The PDK used here is ASAP7 with modified .lib files: the timing, capacitance and power values were changed, while the .lef, .gds and wire RC files are unchanged. All results below are for the modified .lib, and differ from what the original PDK gives.

File: src/rtl/byte_lane_packer_if.sv
// rtl/byte_lane_packer_if.sv - byte-in / packed-word-out stream bundle for the lane packer
interface byte_lane_packer_if #(
    parameter int LANES = 4,
    parameter int W     = 8
);
    logic                        in_valid;
    logic                        in_ready;
    logic [W-1:0]                in_data;
    logic                        in_last;
    logic                        out_valid;
    logic                        out_ready;
    logic [LANES-1:0][W-1:0]     out_data;
    logic [LANES-1:0]            out_keep;
    logic                        out_last;

    // master: the environment (byte producer and word consumer)
    modport master (
        output in_valid, in_data, in_last, out_ready,
        input  in_ready, out_valid, out_data, out_keep, out_last
    );

    // slave: the packer itself
    modport slave (
        input  in_valid, in_data, in_last, out_ready,
        output in_ready, out_valid, out_data, out_keep, out_last
    );
endinterface

File: src/rtl/byte_lane_packer.sv
// rtl/byte_lane_packer.sv - packs a byte stream into LANES-wide words, lane 0 first, keep mask on flush
module byte_lane_packer #(
    parameter int LANES = 4,
    parameter int W     = 8
) (
    input  logic                 clk,
    input  logic                 rst,
    byte_lane_packer_if.slave    bus
);
    localparam int IW = $clog2(LANES);

    typedef enum logic {FILL, PEND} state_t;

    state_t                    state, state_next;
    logic [IW-1:0]             idx;
    logic [LANES-1:0][W-1:0]   asm_data;
    logic [LANES-1:0]          asm_keep;
    logic                      asm_last;

    logic [LANES-1:0][W-1:0]   merged_data;
    logic [LANES-1:0]          merged_keep;
    logic                      slot_free;
    logic                      completing;
    logic                      accept;
    logic                      load_byte;
    logic                      load_asm;
    logic                      latch_pend;

    assign slot_free  = !bus.out_valid || bus.out_ready;
    assign completing = (idx == IW'(LANES - 1)) || bus.in_last;

    // Finished word as it would look with the incoming byte in lane idx; lanes never written stay zero.
    always_comb begin
        merged_keep      = asm_keep;
        merged_keep[idx] = 1'b1;
        for (int k = 0; k < LANES; k++) begin
            merged_data[k] = merged_keep[k] ? asm_data[k] : '0;
        end
        merged_data[idx] = bus.in_data;
    end

    always_ff @(posedge clk or posedge rst) begin
        if (rst) begin
            state <= FILL;
        end else begin
            state <= state_next;
        end
    end

    always_comb begin
        state_next   = state;
        bus.in_ready = 1'b0;
        accept       = 1'b0;
        load_byte    = 1'b0;
        load_asm     = 1'b0;
        latch_pend   = 1'b0;
        case (state)
            FILL: begin
                bus.in_ready = 1'b1;
                accept       = bus.in_valid;
                if (accept && completing) begin
                    if (slot_free) begin
                        load_byte = 1'b1;
                    end else begin
                        latch_pend = 1'b1;
                        state_next = PEND;
                    end
                end
            end
            PEND: begin
                if (slot_free) begin
                    load_asm   = 1'b1;
                    state_next = FILL;
                end
            end
            default: state_next = FILL;
        endcase
    end

    always_ff @(posedge clk or posedge rst) begin
        if (rst) begin
            idx           <= '0;
            asm_data      <= '0;
            asm_keep      <= '0;
            asm_last      <= 1'b0;
            bus.out_valid <= 1'b0;
            bus.out_data  <= '0;
            bus.out_keep  <= '0;
            bus.out_last  <= 1'b0;
        end else begin
            if (bus.out_valid && bus.out_ready) begin
                bus.out_valid <= 1'b0;
            end
            if (load_byte) begin
                bus.out_data  <= merged_data;
                bus.out_keep  <= merged_keep;
                bus.out_last  <= bus.in_last;
                bus.out_valid <= 1'b1;
                idx           <= '0;
                asm_data      <= '0;
                asm_keep      <= '0;
                asm_last      <= 1'b0;
            end else if (latch_pend) begin
                // Assembly buffer doubles as the holding slot while the output is stalled.
                asm_data <= merged_data;
                asm_keep <= merged_keep;
                asm_last <= bus.in_last;
            end else if (accept) begin
                asm_data[idx] <= bus.in_data;
                asm_keep[idx] <= 1'b1;
                idx           <= idx + IW'(1);
            end
            if (load_asm) begin
                bus.out_data  <= asm_data;
                bus.out_keep  <= asm_keep;
                bus.out_last  <= asm_last;
                bus.out_valid <= 1'b1;
                idx           <= '0;
                asm_data      <= '0;
                asm_keep      <= '0;
                asm_last      <= 1'b0;
            end
        end
    end
endmodule

File: src/flat_wrapper.sv
// flat-port wrapper written by rule: the top's interface ports become plain ports
module byte_lane_packer_flat 
#(
    parameter int LANES = 4,
    parameter int W     = 8
)
  (clk, rst, bus_in_valid, bus_in_data, bus_in_last, bus_out_ready, bus_in_ready, bus_out_valid, bus_out_data, bus_out_keep, bus_out_last);
  byte_lane_packer_if #(.LANES(LANES), .W(W)) bus_i ();
  input  logic clk;
  input  logic rst;
  input wire logic [$bits(bus_i.in_valid)-1:0] bus_in_valid;
  input wire logic [$bits(bus_i.in_data)-1:0] bus_in_data;
  input wire logic [$bits(bus_i.in_last)-1:0] bus_in_last;
  input wire logic [$bits(bus_i.out_ready)-1:0] bus_out_ready;
  output wire logic [$bits(bus_i.in_ready)-1:0] bus_in_ready;
  output wire logic [$bits(bus_i.out_valid)-1:0] bus_out_valid;
  output wire logic [$bits(bus_i.out_data)-1:0] bus_out_data;
  output wire logic [$bits(bus_i.out_keep)-1:0] bus_out_keep;
  output wire logic [$bits(bus_i.out_last)-1:0] bus_out_last;
  assign bus_i.in_valid = bus_in_valid;
  assign bus_i.in_data = bus_in_data;
  assign bus_i.in_last = bus_in_last;
  assign bus_i.out_ready = bus_out_ready;
  assign bus_in_ready = bus_i.in_ready;
  assign bus_out_valid = bus_i.out_valid;
  assign bus_out_data = bus_i.out_data;
  assign bus_out_keep = bus_i.out_keep;
  assign bus_out_last = bus_i.out_last;
  byte_lane_packer #(.LANES(LANES), .W(W)) u_core (.clk(clk), .rst(rst), .bus(bus_i));
endmodule
File: config.mk
export PLATFORM = asap7
export DESIGN_NAME = byte_lane_packer_flat
export DESIGN_NICKNAME = d
export VERILOG_FILES = /design/src/rtl/byte_lane_packer_if.sv /design/src/rtl/byte_lane_packer.sv /design/src/flat_wrapper.sv
export SDC_FILE = /design/constraint.sdc
export NUM_CORES = 1
export LEC_CHECK = 0
export BUFFER_PORTS_ARGS = -buffer_cell BUFx2_ASAP7_75t_R
export CORE_ASPECT_RATIO = 2
export CORE_MARGIN = 2
export CORE_UTILIZATION = 45
export CORNER = TC
export DETAILED_ROUTE_END_ITERATION = 6
export GPL_ROUTABILITY_DRIVEN = 0
export MAX_ROUTING_LAYER = M5
export PLACE_DENSITY_LB_ADDON = 0.08
export SYNTH_ARGS = -nofsm -noshare
export SYNTH_HDL_FRONTEND = slang
export SYNTH_SLANG_ARGS = --single-unit
export TC_NLDM_LIB_FILES = /design/modified/asap7sc7p5t_AO_RVT_TT_nldm_211120.lib /design/modified/asap7sc7p5t_INVBUF_RVT_TT_nldm_220122.lib /design/modified/asap7sc7p5t_OA_RVT_TT_nldm_211120.lib /design/modified/asap7sc7p5t_SIMPLE_RVT_TT_nldm_211120.lib /design/modified/asap7sc7p5t_SEQ_RVT_TT_nldm_220123.lib
File: constraint.sdc
# times in ps, capacitances in fF
create_clock -name clk -period 620 [get_ports clk]
set_input_delay 155 -clock clk [delete_from_list [all_inputs] [get_ports clk]]
set_output_delay 155 -clock clk [all_outputs]
set_load 5 [all_outputs]
File: asap7_excerpts/config.mk
# Some lines of asap7/config.mk
# The design's config.mk overrides what is set with ?=.
export DONT_USE_CELLS          = *x1p*_ASAP7* *xp*_ASAP7*
export DONT_USE_CELLS          += SDF* ICG*
export MIN_ROUTING_LAYER       ?= M2
export MIN_CLK_ROUTING_LAYER   ?= M4
export MAX_ROUTING_LAYER       ?= M7
File: asap7_excerpts/tech.lef
# Some lines of asap7/lef/asap7_tech_1x_201209.lef
LAYER M1
  TYPE ROUTING ;
  DIRECTION VERTICAL ;
  PITCH 0.036 ;
  WIDTH 0.018 ;
END M1
LAYER M2
  TYPE ROUTING ;
  DIRECTION HORIZONTAL ;
  WIDTH 0.018 ;
  PITCH 0.045 0.036 ;
END M2
LAYER M3
  TYPE ROUTING ;
  DIRECTION VERTICAL ;
  PITCH 0.036 ;
  WIDTH 0.018 ;
END M3
LAYER M4
  TYPE ROUTING ;
  DIRECTION HORIZONTAL ;
  PITCH 0.048 ;
  WIDTH 0.024 ;
END M4
LAYER M5
  TYPE ROUTING ;
  DIRECTION VERTICAL ;
  PITCH 0.048 ;
  WIDTH 0.024 ;
END M5
LAYER M6
  TYPE ROUTING ;
  DIRECTION HORIZONTAL ;
  PITCH 0.064 ;
  WIDTH 0.032 ;
END M6
LAYER M7
  TYPE ROUTING ;
  DIRECTION VERTICAL ;
  PITCH 0.064 ;
  WIDTH 0.032 ;
  TYPE ROUTING ;
  DIRECTION VERTICAL ;
END M7
# Some lines of asap7/lef/asap7sc7p5t_28_R_1x_220121a.lef
SITE asap7sc7p5t
  CLASS CORE ;
  SIZE 0.054 BY 0.270 ;
END asap7sc7p5t
File: asap7_excerpts/setRC.tcl
# Some lines of asap7/setRC.tcl
# kohm/um and fF/um, for estimates until the routed wires are extracted.
set_layer_rc -layer M2 -resistance 4.62311E-02 -capacitance 1.84542E-01
set_layer_rc -layer M3 -resistance 3.63251E-02 -capacitance 1.53955E-01
set_layer_rc -layer M4 -resistance 2.03083E-02 -capacitance 1.89434E-01
set_layer_rc -layer M5 -resistance 1.93005E-02 -capacitance 1.71593E-01
set_layer_rc -layer M6 -resistance 1.18619E-02 -capacitance 1.76146E-01
set_layer_rc -layer M7 -resistance 1.25311E-02 -capacitance 1.47030E-01
set_wire_rc -signal -resistance 3.23151E-02 -capacitance 1.73323E-01
set_wire_rc -clock -resistance 5.13971E-02 -capacitance 1.44549E-01
File: asap7_excerpts/modified/cells.lib
/* modified .lib (not the original values) */
/* Excerpt of the modified library that the flow read. Cells: for some kinds of gate, the type with
   the most instances after synthesis of the first run. Some cells of the worst setup path after
   layout of the first run are included. Delay tables are given for some arcs of that path, cut to
   the rows and columns near its slews and loads. Further tables are examples, with their first few
   index points only. Units and nominal conditions, the same in each file, are given once.
   Everything else is left out. */
/* /design/modified/asap7sc7p5t_AO_RVT_TT_nldm_211120.lib (modified) */
library (asap7sc7p5t_AO_RVT_TT_nldm_211120) {
  delay_model : table_lookup;
  capacitive_load_unit (1,ff);
  leakage_power_unit : "1pW";
  time_unit : "1ps";
  voltage_unit : "1V";
  nom_voltage : 0.7;
  lu_table_template (delay_template_7x7_x1) {
    variable_1 : input_net_transition;
    variable_2 : total_output_net_capacitance;
  }
  power_lut_template (power_template_7x7_x1) {
    variable_1 : input_transition_time;
    variable_2 : total_output_net_capacitance;
  }
  cell (AO222x2_ASAP7_75t_R) {
    area : 0.17496;
    leakage_power () {
      value : 338.413;
    }
    pin (Y) {
      direction : output;
      function : "(A1 * A2) + (B1 * B2) + (C1 * C2)";
      timing () {
        related_pin : "A1";
        timing_sense : positive_unate;
        timing_type : combinational;
        cell_rise (delay_template_7x7_x1) {
          index_1 ("5, 10, 20");
          index_2 ("1.44, 2.88, 5.76");
          values ( \
            "19.01, 21.9992, 26.9726", \
            "20.0861, 23.0728, 28.0562", \
            "22.4554, 25.4357, 30.3913" \
          );
        }
      }
      internal_power () {
        related_pin : "C2";
        when : "(!A1 * !A2 * !B1 * !B2 * C1)";
        rise_power (power_template_7x7_x1) {
          index_1 ("5, 10, 20");
          index_2 ("1.44, 2.88, 5.76");
          values ( \
            "0.12268, 0.127986, 0.134042", \
            "0.121154, 0.126215, 0.13216", \
            "0.115067, 0.118716, 0.123546" \
          );
        }
      }
    }
    pin (A1) {
      direction : input;
      capacitance : 0.832898;
      rise_capacitance : 0.82196;
      fall_capacitance : 0.832898;
    }
    pin (A2) {
      direction : input;
      capacitance : 0.782292;
      rise_capacitance : 0.782283;
      fall_capacitance : 0.782292;
    }
    pin (B1) {
      direction : input;
      capacitance : 0.827485;
      rise_capacitance : 0.8174;
      fall_capacitance : 0.827485;
    }
    pin (B2) {
      direction : input;
      capacitance : 0.75855;
      rise_capacitance : 0.75855;
      fall_capacitance : 0.756635;
    }
    pin (C1) {
      direction : input;
      capacitance : 0.895499;
      rise_capacitance : 0.895499;
      fall_capacitance : 0.894131;
    }
    pin (C2) {
      direction : input;
      capacitance : 0.829596;
      rise_capacitance : 0.829596;
      fall_capacitance : 0.818666;
    }
  }
}
/* /design/modified/asap7sc7p5t_INVBUF_RVT_TT_nldm_220122.lib (modified) */
library (asap7sc7p5t_INVBUF_RVT_TT_nldm_211120) {
  lu_table_template (delay_template_7x7_x1) {
    variable_1 : input_net_transition;
    variable_2 : total_output_net_capacitance;
  }
  power_lut_template (power_template_7x7_x1) {
    variable_1 : input_transition_time;
    variable_2 : total_output_net_capacitance;
  }
  cell (BUFx2_ASAP7_75t_R) {
    area : 0.0729;
    leakage_power () {
      value : 230.56;
    }
    pin (Y) {
      direction : output;
      function : "A";
      timing () {
        related_pin : "A";
        timing_sense : positive_unate;
        timing_type : combinational;
        cell_fall (delay_template_7x7_x1) {
          index_1 ("40, 80, 160");
          index_2 ("1.44, 2.88, 5.76");
          values ( \
            "27.2442, 30.0794, 34.8351", \
            "35.2355, 38.2902, 43.2907", \
            "46.2985, 49.6843, 55.0471" \
          );
        }
      }
    }
    pin (A) {
      direction : input;
      capacitance : 0.678534;
      rise_capacitance : 0.678534;
      fall_capacitance : 0.678472;
    }
  }
  cell (INVx1_ASAP7_75t_R) {
    area : 0.04374;
    leakage_power () {
      value : 98.2249;
    }
    pin (Y) {
      direction : output;
      function : "!A";
      timing () {
        related_pin : "A";
        timing_sense : negative_unate;
        timing_type : combinational;
        cell_rise (delay_template_7x7_x1) {
          index_1 ("5, 10, 20");
          index_2 ("0.72, 1.44, 2.88");
          values ( \
            "8.28858, 11.8095, 18.6906", \
            "10.4392, 13.9391, 20.7755", \
            "13.9118, 18.3223, 25.3975" \
          );
        }
      }
      internal_power () {
        related_pin : "A";
        rise_power (power_template_7x7_x1) {
          index_1 ("5, 10, 20");
          index_2 ("0.72, 1.44");
          values ( \
            "0.106987, 0.109786", \
            "0.102289, 0.104929", \
            "0.100641, 0.102311" \
          );
        }
      }
    }
    pin (A) {
      direction : input;
      capacitance : 0.725316;
      rise_capacitance : 0.725316;
      fall_capacitance : 0.724987;
    }
  }
}
/* /design/modified/asap7sc7p5t_OA_RVT_TT_nldm_211120.lib (modified) */
library (asap7sc7p5t_OA_RVT_TT_nldm_211120) {
  lu_table_template (delay_template_7x7_x1) {
    variable_1 : input_net_transition;
    variable_2 : total_output_net_capacitance;
  }
  cell (OA21x2_ASAP7_75t_R) {
    area : 0.10206;
    leakage_power () {
      value : 284.515;
    }
    pin (Y) {
      direction : output;
      function : "(A1 * B) + (A2 * B)";
      timing () {
        related_pin : "A1";
        timing_sense : positive_unate;
        timing_type : combinational;
        cell_rise (delay_template_7x7_x1) {
          index_1 ("5, 10, 20");
          index_2 ("1.44, 2.88");
          values ( \
            "21.0349, 24.7127", \
            "22.5516, 26.2269", \
            "25.8528, 29.4723" \
          );
        }
      }
    }
    pin (A1) {
      direction : input;
      capacitance : 0.815385;
      rise_capacitance : 0.804303;
      fall_capacitance : 0.815385;
    }
    pin (A2) {
      direction : input;
      capacitance : 0.85979;
      rise_capacitance : 0.858368;
      fall_capacitance : 0.85979;
    }
    pin (B) {
      direction : input;
      capacitance : 0.841801;
      rise_capacitance : 0.841801;
      fall_capacitance : 0.830713;
    }
  }
}
/* /design/modified/asap7sc7p5t_SIMPLE_RVT_TT_nldm_211120.lib (modified) */
library (asap7sc7p5t_SIMPLE_RVT_TT_nldm_211120) {
  lu_table_template (delay_template_7x7_x1) {
    variable_1 : input_net_transition;
    variable_2 : total_output_net_capacitance;
  }
  cell (AND2x2_ASAP7_75t_R) {
    area : 0.08748;
    leakage_power () {
      value : 386.448;
    }
    pin (Y) {
      direction : output;
      function : "(A * B)";
      timing () {
        related_pin : "A";
        timing_sense : positive_unate;
        timing_type : combinational;
        cell_rise (delay_template_7x7_x1) {
          index_1 ("5, 10");
          index_2 ("1.44, 2.88");
          values ( \
            "17.4632, 20.6834", \
            "18.5518, 21.7623" \
          );
        }
      }
    }
    pin (A) {
      direction : input;
      capacitance : 0.734656;
      rise_capacitance : 0.734656;
      fall_capacitance : 0.714557;
    }
    pin (B) {
      direction : input;
      capacitance : 0.800009;
      rise_capacitance : 0.799558;
      fall_capacitance : 0.800009;
    }
  }
  cell (NAND2x1_ASAP7_75t_R) {
    area : 0.08748;
    leakage_power () {
      value : 130.467;
    }
    pin (Y) {
      direction : output;
      function : "(!A) + (!B)";
      timing () {
        related_pin : "A";
        timing_sense : negative_unate;
        timing_type : combinational;
        cell_rise (delay_template_7x7_x1) {
          index_1 ("5, 10, 20");
          index_2 ("0.72, 1.44, 2.88");
          values ( \
            "13.6978, 17.6105, 25.2421", \
            "15.9621, 20.0033, 27.6094", \
            "20.7909, 24.7559, 32.4563" \
          );
        }
      }
    }
    pin (A) {
      direction : input;
      capacitance : 1.41596;
      rise_capacitance : 1.41596;
      fall_capacitance : 1.36418;
    }
    pin (B) {
      direction : input;
      capacitance : 1.41617;
      rise_capacitance : 1.41405;
      fall_capacitance : 1.41617;
    }
  }
  cell (NOR2x1_ASAP7_75t_R) {
    area : 0.08748;
    leakage_power () {
      value : 166.587;
    }
    pin (Y) {
      direction : output;
      function : "(!A * !B)";
      timing () {
        related_pin : "A";
        timing_sense : negative_unate;
        timing_type : combinational;
        cell_rise (delay_template_7x7_x1) {
          index_1 ("5, 10, 20");
          index_2 ("0.72, 1.44");
          values ( \
            "8.35653, 10.8827", \
            "9.71036, 12.2565", \
            "11.8598, 14.693" \
          );
        }
      }
    }
    pin (A) {
      direction : input;
      capacitance : 1.11151;
      rise_capacitance : 1.06975;
      fall_capacitance : 1.11151;
    }
    pin (B) {
      direction : input;
      capacitance : 1.12907;
      rise_capacitance : 1.12907;
      fall_capacitance : 1.12633;
    }
  }
  cell (OR2x2_ASAP7_75t_R) {
    area : 0.08748;
    leakage_power () {
      value : 355.941;
    }
    pin (Y) {
      direction : output;
      function : "(A) + (B)";
      timing () {
        related_pin : "A";
        timing_sense : positive_unate;
        timing_type : combinational;
        cell_rise (delay_template_7x7_x1) {
          index_1 ("5, 10, 20");
          index_2 ("1.44, 2.88, 5.76");
          values ( \
            "15.5128, 18.3414, 23.4015", \
            "16.9919, 19.8339, 24.8963", \
            "19.8153, 22.6206, 27.6809" \
          );
        }
      }
    }
    pin (A) {
      direction : input;
      capacitance : 0.618195;
      rise_capacitance : 0.604459;
      fall_capacitance : 0.618195;
    }
    pin (B) {
      direction : input;
      capacitance : 0.635332;
      rise_capacitance : 0.635332;
      fall_capacitance : 0.633862;
    }
  }
  cell (TIEHIx1_ASAP7_75t_R) {
    area : 0.04374;
    leakage_power () {
      value : 2.18331;
    }
    pin (H) {
      direction : output;
      function : "1";
    }
  }
}
/* /design/modified/asap7sc7p5t_SEQ_RVT_TT_nldm_220123.lib (modified) */
library (asap7sc7p5t_SEQ_RVT_TT_nldm_220123) {
  lu_table_template (delay_template_7x7) {
    variable_1 : input_net_transition;
    variable_2 : total_output_net_capacitance;
  }
  power_lut_template (passive_power_template_7x1) {
    variable_1 : input_transition_time;
  }
  cell (DFFASRHQNx1_ASAP7_75t_R) {
    area : 0.37908;
    leakage_power () {
      value : 533.827;
    }
    pin (QN) {
      direction : output;
      function : "IQN";
      timing () {
        related_pin : "CLK";
        timing_sense : non_unate;
        timing_type : rising_edge;
        cell_fall (delay_template_7x7) {
          index_1 ("10, 20, 40, 80");
          index_2 ("5.76, 11.52");
          values ( \
            "100.497, 126.873", \
            "104.6, 130.978", \
            "111.519, 137.916", \
            "121.553, 147.954" \
          );
        }
      }
    }
    pin (CLK) {
      direction : input;
      capacitance : 0.648059;
      rise_capacitance : 0.648059;
      fall_capacitance : 0.645534;
      internal_power () {
        when : "(!D * !RESETN * !SETN * !QN)";
        rise_power (passive_power_template_7x1) {
          index_1 ("5, 10");
          values ( \
            "0.229632, 0.227133" \
          );
        }
      }
    }
    pin (D) {
      direction : input;
      capacitance : 0.786351;
      rise_capacitance : 0.786351;
      fall_capacitance : 0.782257;
    }
    pin (RESETN) {
      direction : input;
      capacitance : 1.03571;
      rise_capacitance : 1.03571;
      fall_capacitance : 1.03225;
    }
    pin (SETN) {
      direction : input;
      capacitance : 1.51123;
      rise_capacitance : 1.50814;
      fall_capacitance : 1.51123;
    }
    ff (IQN,IQNN) {
      clear : "!SETN";
      clocked_on : "CLK";
      next_state : "!D";
      preset : "!RESETN";
    }
  }
}
The following results are with the modified .lib, not the original.
### The excerpt's cells in the synthesized netlist of the first run

Instances and area:

| cell type | count | total area (sq um) |
|---|---|---|
| DFFASRHQNx1 | 78 | 29.568 |
| INVx1 | 77 | 3.368 |
| AO222x2 | 24 | 4.199 |
| AND2x2 | 14 | 1.225 |
| OA21x2 | 13 | 1.327 |
| BUFx2 | 10 | 0.729 |
| NOR2x1 | 6 | 0.525 |
| NAND2x1 | 3 | 0.262 |
| OR2x2 | 2 | 0.175 |
| TIEHIx1 | 1 | 0.044 |
| other types (19) | 96 | 11.664 |
| total | 324 | 53.086 |

### Worst setup path after layout of the first run, arc by arc

Loads are pin plus wire capacitance. Wire resistance can move a delay away from a plain table lookup.

| launch | value |
|---|---|
| path type | flip-flop to output port |
| launch clock arrival | 60.9 ps |

Arcs:

| cell type | arc | transitions | wire delay to the input (ps) | input transition (ps) | fanout | load capacitance (fF) | cell delay (ps) | arrival at the output (ps) |
|---|---|---|---|---|---|---|---|---|
| DFFASRHQNx1 | CLK to QN | rise to fall | 0.0 | 26.8 | 11 | 10.05 | 125.5 | 186.3 |
| BUFx2 | A to Y | fall to fall | 2.0 | 109.0 | 1 | 5.22 | 46.3 | 234.6 |

| end of the path | value |
|---|---|
| arrival time | 235.1 ps |
| required time | 465.0 ps |
| path slack | 229.9 ps |

The following results are with the modified .lib, not the original.
==> flow_summary_export.csv, run 1 <==
group,metric,value,unit
worst_setup_path,r2r_slack,252,ps
layout,area_growth,19.5,%
logic_synthesis,synth_comb_area_leader,"compound AO/OA/AOI/OAI gates",
floorplan,die_x,11.7,um
logic_synthesis,ys_seq_area_share,55.7,%
logic_synthesis,syn_inst,324,
worst_setup_path,rr_worst_depth,4,
layout,fin_util,55.1,%
drt,final_antenna_net_count,0,
sta,fin_hold_ws,68.3,ps
drt,wl_per_cell,2.12,um
drt,first_pass_iters,4,
logic_synthesis,synth-compound-area-share,28.8,%
clock_network,insertion_delay,62,ps
layout,stdcell_count,563,
floorplan,io_pins,52,
clock_network,clk_pin_slew_worst_paths,28,ps
worst_setup_path,cp_slowest_cell,"DFFASRHQNx1",
logic_synthesis,ys_ff_latch,78,
worst_setup_path,path_max_fanout,11,
placed_design,dp_cells,547,
floorplan,initial_core_util,46.1,%
sta,maxSlewHeadroom,33.9,%
drt,routed.top_layer,"M5",
logic_synthesis,synthSimpleGateAreaFrac,5.80,%
logic_synthesis,syn_area,53.1,um^2
drt,drt_iter0_markers,131,
clock_network,clockBufferDepth,2,
worst_setup_path,crit_required,465,ps
worst_setup_path,cp.depth,1,
run,maxCapViolCount,0,
worst_setup_path,max_stage_delay,125,ps
layout,nNetsFinal,459,
clock_network,cts.sinks,78,
logic_synthesis,synth-xor-area-share,0,%
clock_network,cts_post_setup_buffers_inserted,0,
sta,fin_crit_sh,62.9,%
worst_setup_path,crit_chain,"BUFx2",
global_routing,grt_use_total,8.56,%
sta,worstMarginPinSlew,211,ps
floorplan,placementRows,56,
logic_synthesis,synthDistinctLibCells,29,
worst_setup_path,arrival,235,ps
floorplan,core,115,um^2
worst_setup_path,critPathLaunchType,"flop",
global_routing,grt_overflow,0,
global_routing,grt_pass1_vias,3534,
drt,wl,1190,um
sta,setup_violations,0,
placed_design,dp_hpwl,866,um
logic_synthesis,syn_avg_cell_area,0.164,um^2
worst_setup_path,crit_family,"flip-flops",
drt,wl_m2,399,um
worst_setup_path,cp-startpoint,"u_core.state$_DFF_PP0_",
floorplan,dieArea,226,um^2
drt,dr_wl_m3,645,um
placed_design,port_buffers,51,
status,run_status,"complete, no violations",
logic_synthesis,yosys_warnings,1,
worst_setup_path,r2r_start,"u_core.state$_DFF_PP0_",
pwr,power_per_cell_area,9160,nW/um^2
sta,setup_tns,0,ps
global_routing,grt_pass1_wl,1880,um
clock_network,cts_root_buffer,"BUFx4",
worst_hold_path,min_path_type,"reg -> reg",
logic_synthesis,synthAdderAreaFrac,0,%
clock_network,cts_buffers,9,
worst_setup_path,path_class,"reg -> out",
drt,vias,3778,
worst_setup_path,cp.buffers_inverters,1,
sta,rsz0062_at_grt,"false",
sta,clock_skew,4.41,ps
worst_setup_path,crit_path_end,"bus_in_ready",
global_routing,grt_max_degree,49,
sta,hold_viol_final,0,
pwr,p_leak,68.7,nW
floorplan,chipHeight,19.4,um
worst_setup_path,r2r-end,"u_core.asm_data[2]$_DFFE_PP0P_",
sta,max_freq,2560,MHz
pwr,peakVddDrop,1.77,mV
layout,diodes,0,
sta,maxSlewViolCount,0,
clock_network,cts-hold-fix-buffers,0,
worst_setup_path,worst_setup_path_end_kind,"output pin",
clock_network,h-tree-depth,3,
sta,period_needed,390,ps
drt,drc,0,
drt,wl_m4,102,um
layout,drive_gt1_share,28.2,%
clock_network,cts_resized,0,
drt,viasPerCell,6.71,
clock_network,cts_tree,"done",
-- cells in the final DEF, fill, tap and decap left out --
cell,n
BUFx6f,1
AOI221x1,1
INVx1,76
AND2x2,14
AND2x4,1
AO22x1,19
NAND2x2,1
AO21x1,11
INVx6,1
INVx5,1
AND4x1,1
BUFx4,9
AO32x1,19
AOI211x1,1
OAI21x1,11
OA211x2,2
AND3x1,1
TIEHIx1,78
NOR2x1,6
OR2x2,2
OA21x2,13
OR3x1,2
OA22x2,1
BUFx2,52
DFFASRHQNx1,78
INVx4,2
AO221x1,8
INVx3,3
AO222x2,24
AOI21x1,4
AOI22x1,3
NAND2x1,3
AND5x1,2
-- through the flow --
| stage | instance area (um^2) | power (W) | setup WS [ps] |
|---|---|---|---|
| after floorplan | 56.5 | 0.000434 | 118 |
| after global placement | 61.9 | 0.000486 | 228 |
| after detailed placement | 61.9 | 0.000489 | 226 |
| after CTS | 63.4 | 0.000586 | 229 |
| after global routing | 63.4 | 0.000604 | 221 |
| final | 63.4 | 0.000581 | 230 |
-- layout make-up --
cell class,instances,area [um^2]
fill,628,51.7
sequential,78,29.6
multi-input combinational,150,18.4
timing repair buffer,52,3.86
tie,78,3.41
inverter,77,3.40
tap,112,3.27
clock buffer,10,0.991
clock inverter,6,0.539
-- sequential cells by signal (all words and copies together) (netlist names) --
signal,count
u_core.bus.out_keep,4
u_core.asm_data,32
u_core.idx,2
u_core.asm_last,1
u_core.bus.out_data,32
u_core.state,1
u_core.bus.out_last,1
u_core.asm_keep,4
u_core.bus.out_valid,1
-- cells in the mapped netlist --
library cell | count | area, um^2
AOI211x1 | 1 | 0.175
AO222x2 | 24 | 4.20
AND2x4 | 1 | 0.146
AO32x1 | 19 | 2.22
NAND2x2 | 1 | 0.146
AO21x1 | 11 | 0.962
BUFx6f | 5 | 0.729
TIEHIx1 | 1 | 0.0437
AND4x1 | 1 | 0.102
BUFx2 | 10 | 0.729
AOI221x1 | 1 | 0.204
NAND2x1 | 3 | 0.262
BUFx3 | 3 | 0.262
AO221x1 | 8 | 1.17
AO22x1 | 19 | 2.49
AND5x1 | 2 | 0.233
OA21x2 | 13 | 1.33
AOI21x1 | 4 | 0.467
OR2x2 | 2 | 0.175
DFFASRHQNx1 | 78 | 29.6
AND3x1 | 1 | 0.0875
AND2x2 | 14 | 1.22
INVx1 | 77 | 3.37
OA22x2 | 1 | 0.146
OAI21x1 | 11 | 1.28
OA211x2 | 2 | 0.233
NOR2x1 | 6 | 0.525
OR3x1 | 2 | 0.175
AOI22x1 | 3 | 0.437
-- where the power goes --
part	internal, W	switching (W)	leakage (nW)	total [W]
Combinational	0.0000819	0.000192	43.4	0.000274
Clock	0.0000288	0.0000694	3.16	0.0000981
Sequential	0.000172	0.0000369	22.2	0.000209
Total	0.000282	0.000299	68.7	0.000581
-- worst min path at each step --
stage | startpoint | to | slack, ps | cells past startpoint
floorplan | u_core.bus.out_keep[0]$_DFFE_PP0P_ | u_core.bus.out_keep[0]$_DFFE_PP0P_ | 67 | 1
global placement | u_core.bus.out_keep[2]$_DFFE_PP0P_ | u_core.bus.out_keep[2]$_DFFE_PP0P_ | 69 | 1
detailed placement | u_core.bus.out_keep[2]$_DFFE_PP0P_ | u_core.bus.out_keep[2]$_DFFE_PP0P_ | 70 | 1
CTS | u_core.bus.out_keep[2]$_DFFE_PP0P_ | u_core.bus.out_keep[2]$_DFFE_PP0P_ | 69 | 1
global route | u_core.asm_last$_DFFE_PP0P_ | u_core.bus.out_last$_DFFE_PP0P_ | 70 | 1
finish | u_core.bus.out_keep[0]$_DFFE_PP0P_ | u_core.bus.out_keep[0]$_DFFE_PP0P_ | 68 | 1
-- cells by family (layout without fill, tap and decap cells) --
family	after synthesis	in the layout
other	1	78
AOI/OAI and AO/OA	117	117
and+or+nand+nor	33	33
buffers and inverters	95	145
DFF	78	78
-- routing by layer --
layer,vias to the layer above,global-route usage (%)
M1,1327,-
M2,2204,12.7
M3,211,14.7
M4,36,2.09
M5,0,2.25
M6,0,-
M7,-,-
No activity file was read; power rests on OpenSTA's default activity.
==> run 2: changes to the inputs <==
- clock period: 620 -> 314 ps (I/O delays scaled with it)
The following results are with the modified .lib, not the original.
==> run 2 against run 1 <==
Clock skew increased by 1.1 ps. Clock power increased by 99%. Combinational power increased by 110%. Core utilization increased by 1.4 points.
==> flow_summary_export.csv, run 2 (synthesis results as in run 1) <==
group,metric,value,unit
status,run_status,"complete, no violations",
clock_network,cts-hold-fix-buffers,0,
clock_network,cts_tree,"done",
clock_network,cts.sinks,78,
worst_setup_path,cp.buffers_inverters,2,
clock_network,cts_buffers,9,
global_routing,grt_pass1_wl,1920,um
drt,wl_per_cell,2.12,um
layout,seq_area,29.6,um^2
pwr,swShare,51.1,%
layout,fin_util,56.5,%
worst_setup_path,worst_setup_path_end_kind,"flop",
drt,viasPerCell,6.50,
drt,vias,3763,
worst_setup_path,r2r_slack,16,ps
worst_setup_path,cp.depth,6,
layout,fill_cells,651,
clock_network,clockBufferDepth,2,
run,maxCapViolCount,0,
pwr,power_per_cell_area,17900,nW/um^2
layout,layout_common_cells,"78 x DFFASRHQNx1, 78 x TIEHIx1, 76 x INVx1, 52 x BUFx2, 24 x AO222x2",
sta,clock_skew,5.55,ps
layout,multiInputGateArea,18.4,um^2
floorplan,placementRows,56,
worst_setup_path,crit_required,355,ps
clock_network,cts_post_setup_buffers_inserted,0,
pwr,switching_power,0.000596,W
worst_hold_path,min_path_type,"in -> async",
global_routing,grt_max_degree,37,
worst_setup_path,path_class,"reg -> reg",
layout,area_growth,22.4,%
layout,reg_top3,"u_core.asm_data x32, u_core.bus.out_data x32",
worst_setup_path,max_stage_delay,84,ps
sta,rsz0062_at_grt,"false",
global_routing,grt_use_total,8.80,%
sta,max_freq,3350,MHz
pwr,peakVddDrop,4.16,mV
sta,fin_hold_ws,25.7,ps
pwr,p_leak,73.4,nW
global_routing,grt_overflow,0,
sta,hold_viol_final,0,
sta,period_needed,298,ps
pwr,comb_power_share,49.6,%
clock_network,h-tree-depth,3,
drt,final_antenna_net_count,0,
layout,nNetsFinal,475,
sta,worstMarginPinSlew,112,ps
pwr,power_frac_seq,33.7,%
sta,maxSlewHeadroom,65.1,%
drt,wl,1230,um
worst_setup_path,arrival,339,ps
sta,setup_violations,0,
layout,diodes,0,
global_routing,grt_pass1_vias,3613,
floorplan,die_x,11.7,um
placed_design,dp_slack,26.5,ps
worst_setup_path,crit_chain,"BUFx3 > NOR2x1 > OAI21x1 > BUFx3 > NOR2x1 > AO222x2",
clock_network,insertion_delay,62,ps
clock_network,cts_resized,0,
pwr,p_clk_share,16.7,%
clock_network,clk_pin_slew_worst_paths,29,ps
layout,drive_gt1_share,30.6,%
drt,first_pass_iters,4,
floorplan,chipHeight,19.4,um
drt,drt_iter0_markers,107,
placed_design,port_buffers,51,
floorplan,io_pins,52,
worst_setup_path,path_max_fanout,8,
sta,fin_crit_sh,94.9,%
pwr,p_int,0.000570,W
worst_setup_path,crit_family,"flip-flops",
floorplan,dieArea,226,um^2
floorplan,initial_core_util,46.1,%
sta,maxSlewViolCount,0,
worst_setup_path,rr_worst_depth,6,
floorplan,core,115,um^2
placed_design,dp_hpwl,935,um
drt,drc,0,
worst_setup_path,cp_slowest_cell,"DFFASRHQNx1",
worst_setup_path,critPathLaunchType,"flop",
sta,setup_slack,15.9,ps
clock_network,cts_root_buffer,"BUFx4",
-- run 2: cell types whose count changed in the layout (fill, tap and decap cells not counted), sizes merged --
| cell | change |
|---|---|
| BUF | +16 |
-- run 2: worst register-to-register path, stage by stage (launching register included) --
cell         delay, ps
DFFASRHQNx1         84
BUFx3               32
NOR2x1              23
OAI21x1             32
BUFx3               33
NOR2x1              39
AO222x2             34
-- run 2: power by group through the flow --
stage	Combinational [W]	Clock, W	Sequential [W]
global placement	0.000577	0	0.000399
CTS	0.000584	0.000197	0.000393
global route	0.000607	0.000205	0.000398
detailed placement	0.000582	0	0.000401
finish	0.000578	0.000195	0.000393
floorplan	0.000465	0	0.000391
-- run 2: final timing paths --
check / start / end
worst max-delay path: u_core.idx[1]$_DFFE_PP0P_ / u_core.bus.out_data[16]$_DFFE_PP0P_
worst min-delay path: rst / u_core.bus.out_data[16]$_DFFE_PP0P_
worst max register to register: u_core.idx[1]$_DFFE_PP0P_ / u_core.bus.out_data[16]$_DFFE_PP0P_
worst min register to register: u_core.bus.out_keep[2]$_DFFE_PP0P_ / u_core.bus.out_keep[2]$_DFFE_PP0P_
max in group asynchronous: rst / u_core.bus.out_data[30]$_DFFE_PP0P_
min in group clk: bus_in_data[5] / u_core.asm_data[13]$_DFFE_PP0P_
-- run 2: through the flow --
step / TNS, ps / cells / total power [W] / cell area, um^2
detailed placement: 0 / 563 / 0.000983 / 63.5
floorplan: -116 / 401 / 0.000857 / 56.5
finish: 0 / 579 / 0.00117 / 65.0
global route: 0 / 579 / 0.00121 / 65.0
CTS: 0 / 579 / 0.00117 / 65.0
global placement: 0 / 563 / 0.000976 / 63.5
-- run 2: final cells by class --
class	count	share of cell area, %
clock inverters	6	0.830
inverters	77	5.23
flip-flops and latches	78	45.5
tie cells	78	5.25
multi-input cells	150	28.3
well taps	112	5.02
clock buffers	10	1.53
repair buffers	68	8.37
-- run 2: metal layers --
layer	routed length, um	global-route usage [%]	up-vias	part of all wire [%]
M6	0	-	0	0
M7	0	-	-	0
M4	95	1.86	40	7.7
M5	44	2.20	0	3.6
M3	682	15.7	203	56
M2	405	12.7	2161	33
M1	-	-	1359	-
==> run 3: changes to the inputs <==
- CORE_MARGIN: 2 -> 1.2
The following results are with the modified .lib, not the original.
==> run 3 against run 2 <==
Via count grew 0.45%. Power shrank 1.2%. Global-route usage grew 1.7 points. Sequential share of layout area up 0.082 points. Critical path depth decreased by 1.
==> flow_summary_export.csv, run 3 (synthesis results as in run 1) <==
group,metric,value,unit
sta,worstMarginPinSlew,111,ps
sta,rsz0062_at_grt,"false",
worst_setup_path,path_max_fanout,12,
worst_setup_path,r2r_slack,18,ps
drt,final_antenna_net_count,0,
status,run_status,"complete, no violations",
worst_setup_path,critPathMostFrequentCell,"AO32x1",
sta,period_needed,296,ps
layout,fin_util,56.4,%
floorplan,initial_core_util,46.1,%
layout,stdcell_count,578,
drt,viasPerCell,6.54,
drt,wl_per_cell,2.01,um
sta,fin_crit_sh,94.2,%
placed_design,dp_cells,563,
layout,nNetsFinal,475,
sta,maxSlewViolCount,0,
layout,area_growth,22.2,%
layout,diodes,0,
run,maxCapViolCount,0,
layout,layout_common_cells,"78 x DFFASRHQNx1, 78 x TIEHIx1, 76 x INVx1, 53 x BUFx2, 24 x AO222x2",
drt,drt_iter0_markers,119,
drt,vias,3780,
drt,first_pass_iters,4,
floorplan,die_x,10.1,um
sta,hold_viol_final,0,
clock_network,clk_pin_slew_worst_paths,26,ps
global_routing,grt_pass1_wl,1800,um
worst_setup_path,arrival,336,ps
clock_network,cts_tree,"done",
placed_design,port_buffers,51,
sta,clock_skew,4.96,ps
global_routing,grt_pass1_vias,3475,
clock_network,cts-hold-fix-buffers,0,
sta,setup_tns,0,ps
worst_setup_path,max_stage_delay,91,ps
clock_network,cts_resized,0,
worst_hold_path,min_path_type,"in -> async",
clock_network,cts_root_buffer,"BUFx4",
global_routing,grt_max_degree,37,
worst_setup_path,cp.buffers_inverters,1,
worst_setup_path,worst_setup_path_end_kind,"flop",
clock_network,insertion_delay,61,ps
clock_network,cts_post_setup_buffers_inserted,0,
floorplan,dieArea,179,um^2
sta,setup_slack,18.1,ps
clock_network,clockBufferDepth,2,
worst_setup_path,cp_slowest_cell,"DFFASRHQNx1",
clock_network,h-tree-depth,3,
drt,dr_wl_m3,632,um
layout,reg_top3,"u_core.asm_data x32, u_core.bus.out_data x32",
clock_network,cts.sinks,78,
sta,maxSlewHeadroom,65.4,%
pwr,peakVddDrop,3.99,mV
floorplan,placementRows,56,
worst_setup_path,crit_family,"flip-flops",
global_routing,grt_overflow,0,
sta,setup_violations,0,
drt,wl_m4,85,um
worst_setup_path,path_class,"reg -> reg",
floorplan,chipHeight,17.8,um
drt,wl,1160,um
worst_setup_path,critPathLaunchType,"flop",
pwr,p_leak,73.0,nW
clock_network,cts_buffers,9,
placed_design,dp_slack,24.7,ps
pwr,finalPower,0.00115,W
pwr,power_per_cell_area,17800,nW/um^2
drt,drc,0,
layout,drive_gt1_share,30.5,%
worst_setup_path,crit_required,354,ps
sta,max_freq,3380,MHz
global_routing,grt_use_total,10.5,%
floorplan,io_pins,52,
worst_setup_path,crit_chain,"BUFx3 > AND2x2 > NAND2x1 > AO32x1 > AO32x1",
drt,wl_m2,398,um
placed_design,dp_hpwl,855,um
floorplan,core,115,um^2
[run 3: power by group]
group / switching [W] / total (W) / internal (W)
clock: 0.000128 / 0.000185 / 0.0000566
combinational: 0.000401 / 0.000576 / 0.000174
sequential: 0.0000527 / 0.000391 / 0.000339
[run 3: final cells by class]
class                           count  area, um^2
Inverter                           77        3.40
Clock inverter                      4       0.350
Timing Repair Buffer               68        5.44
Multi-Input combinational cell    150        18.4
Clock buffer                       11        1.06
Fill cell                         626        50.2
Tie cell                           78        3.41
Tap cell                          112        3.27
Sequential cell                    78        29.6
[run 3: metal layers]
metal | track usage (%) | vias up | share of wire, %
M1 | - | 1358 | -
M2 | 16.4 | 2178 | 34
M3 | 17.6 | 210 | 54
M4 | 1.98 | 34 | 7.3
M5 | 3.07 | 0 | 4.1
M6 | - | 0 | 0
M7 | - | - | 0
[run 3: final timing paths]
kind	start	endpoint	cells after the start
max	u_core.idx[0]$_DFFE_PP0P_	u_core.asm_data[2]$_DFFE_PP0P_	5
min	rst	u_core.bus.out_data[20]$_DFFE_PP0P_	2
max reg2reg	u_core.idx[0]$_DFFE_PP0P_	u_core.asm_data[2]$_DFFE_PP0P_	5
min reg2reg	u_core.asm_last$_DFFE_PP0P_	u_core.bus.out_last$_DFFE_PP0P_	1
max in group asynchronous	rst	u_core.bus.out_last$_DFFE_PP0P_	3
min in group clk	bus_in_data[5]	u_core.asm_data[13]$_DFFE_PP0P_	2
[run 3: worst register-to-register path, stage delays in order, from the launching register on]
cell and delay, ps:
DFFASRHQNx1 91, BUFx3 35, AND2x2 38, NAND2x1 46, AO32x1 40, AO32x1 26
[run 3: stage by stage]
stage                     cell area, um^2  hold WS, ps
after detailed placement             63.5         69.1
after global routing                 64.9         28.3
after global placement               63.5         68.6
after CTS                            64.9         30.5
final                                64.9         29.4
after floorplan                      56.5         66.8
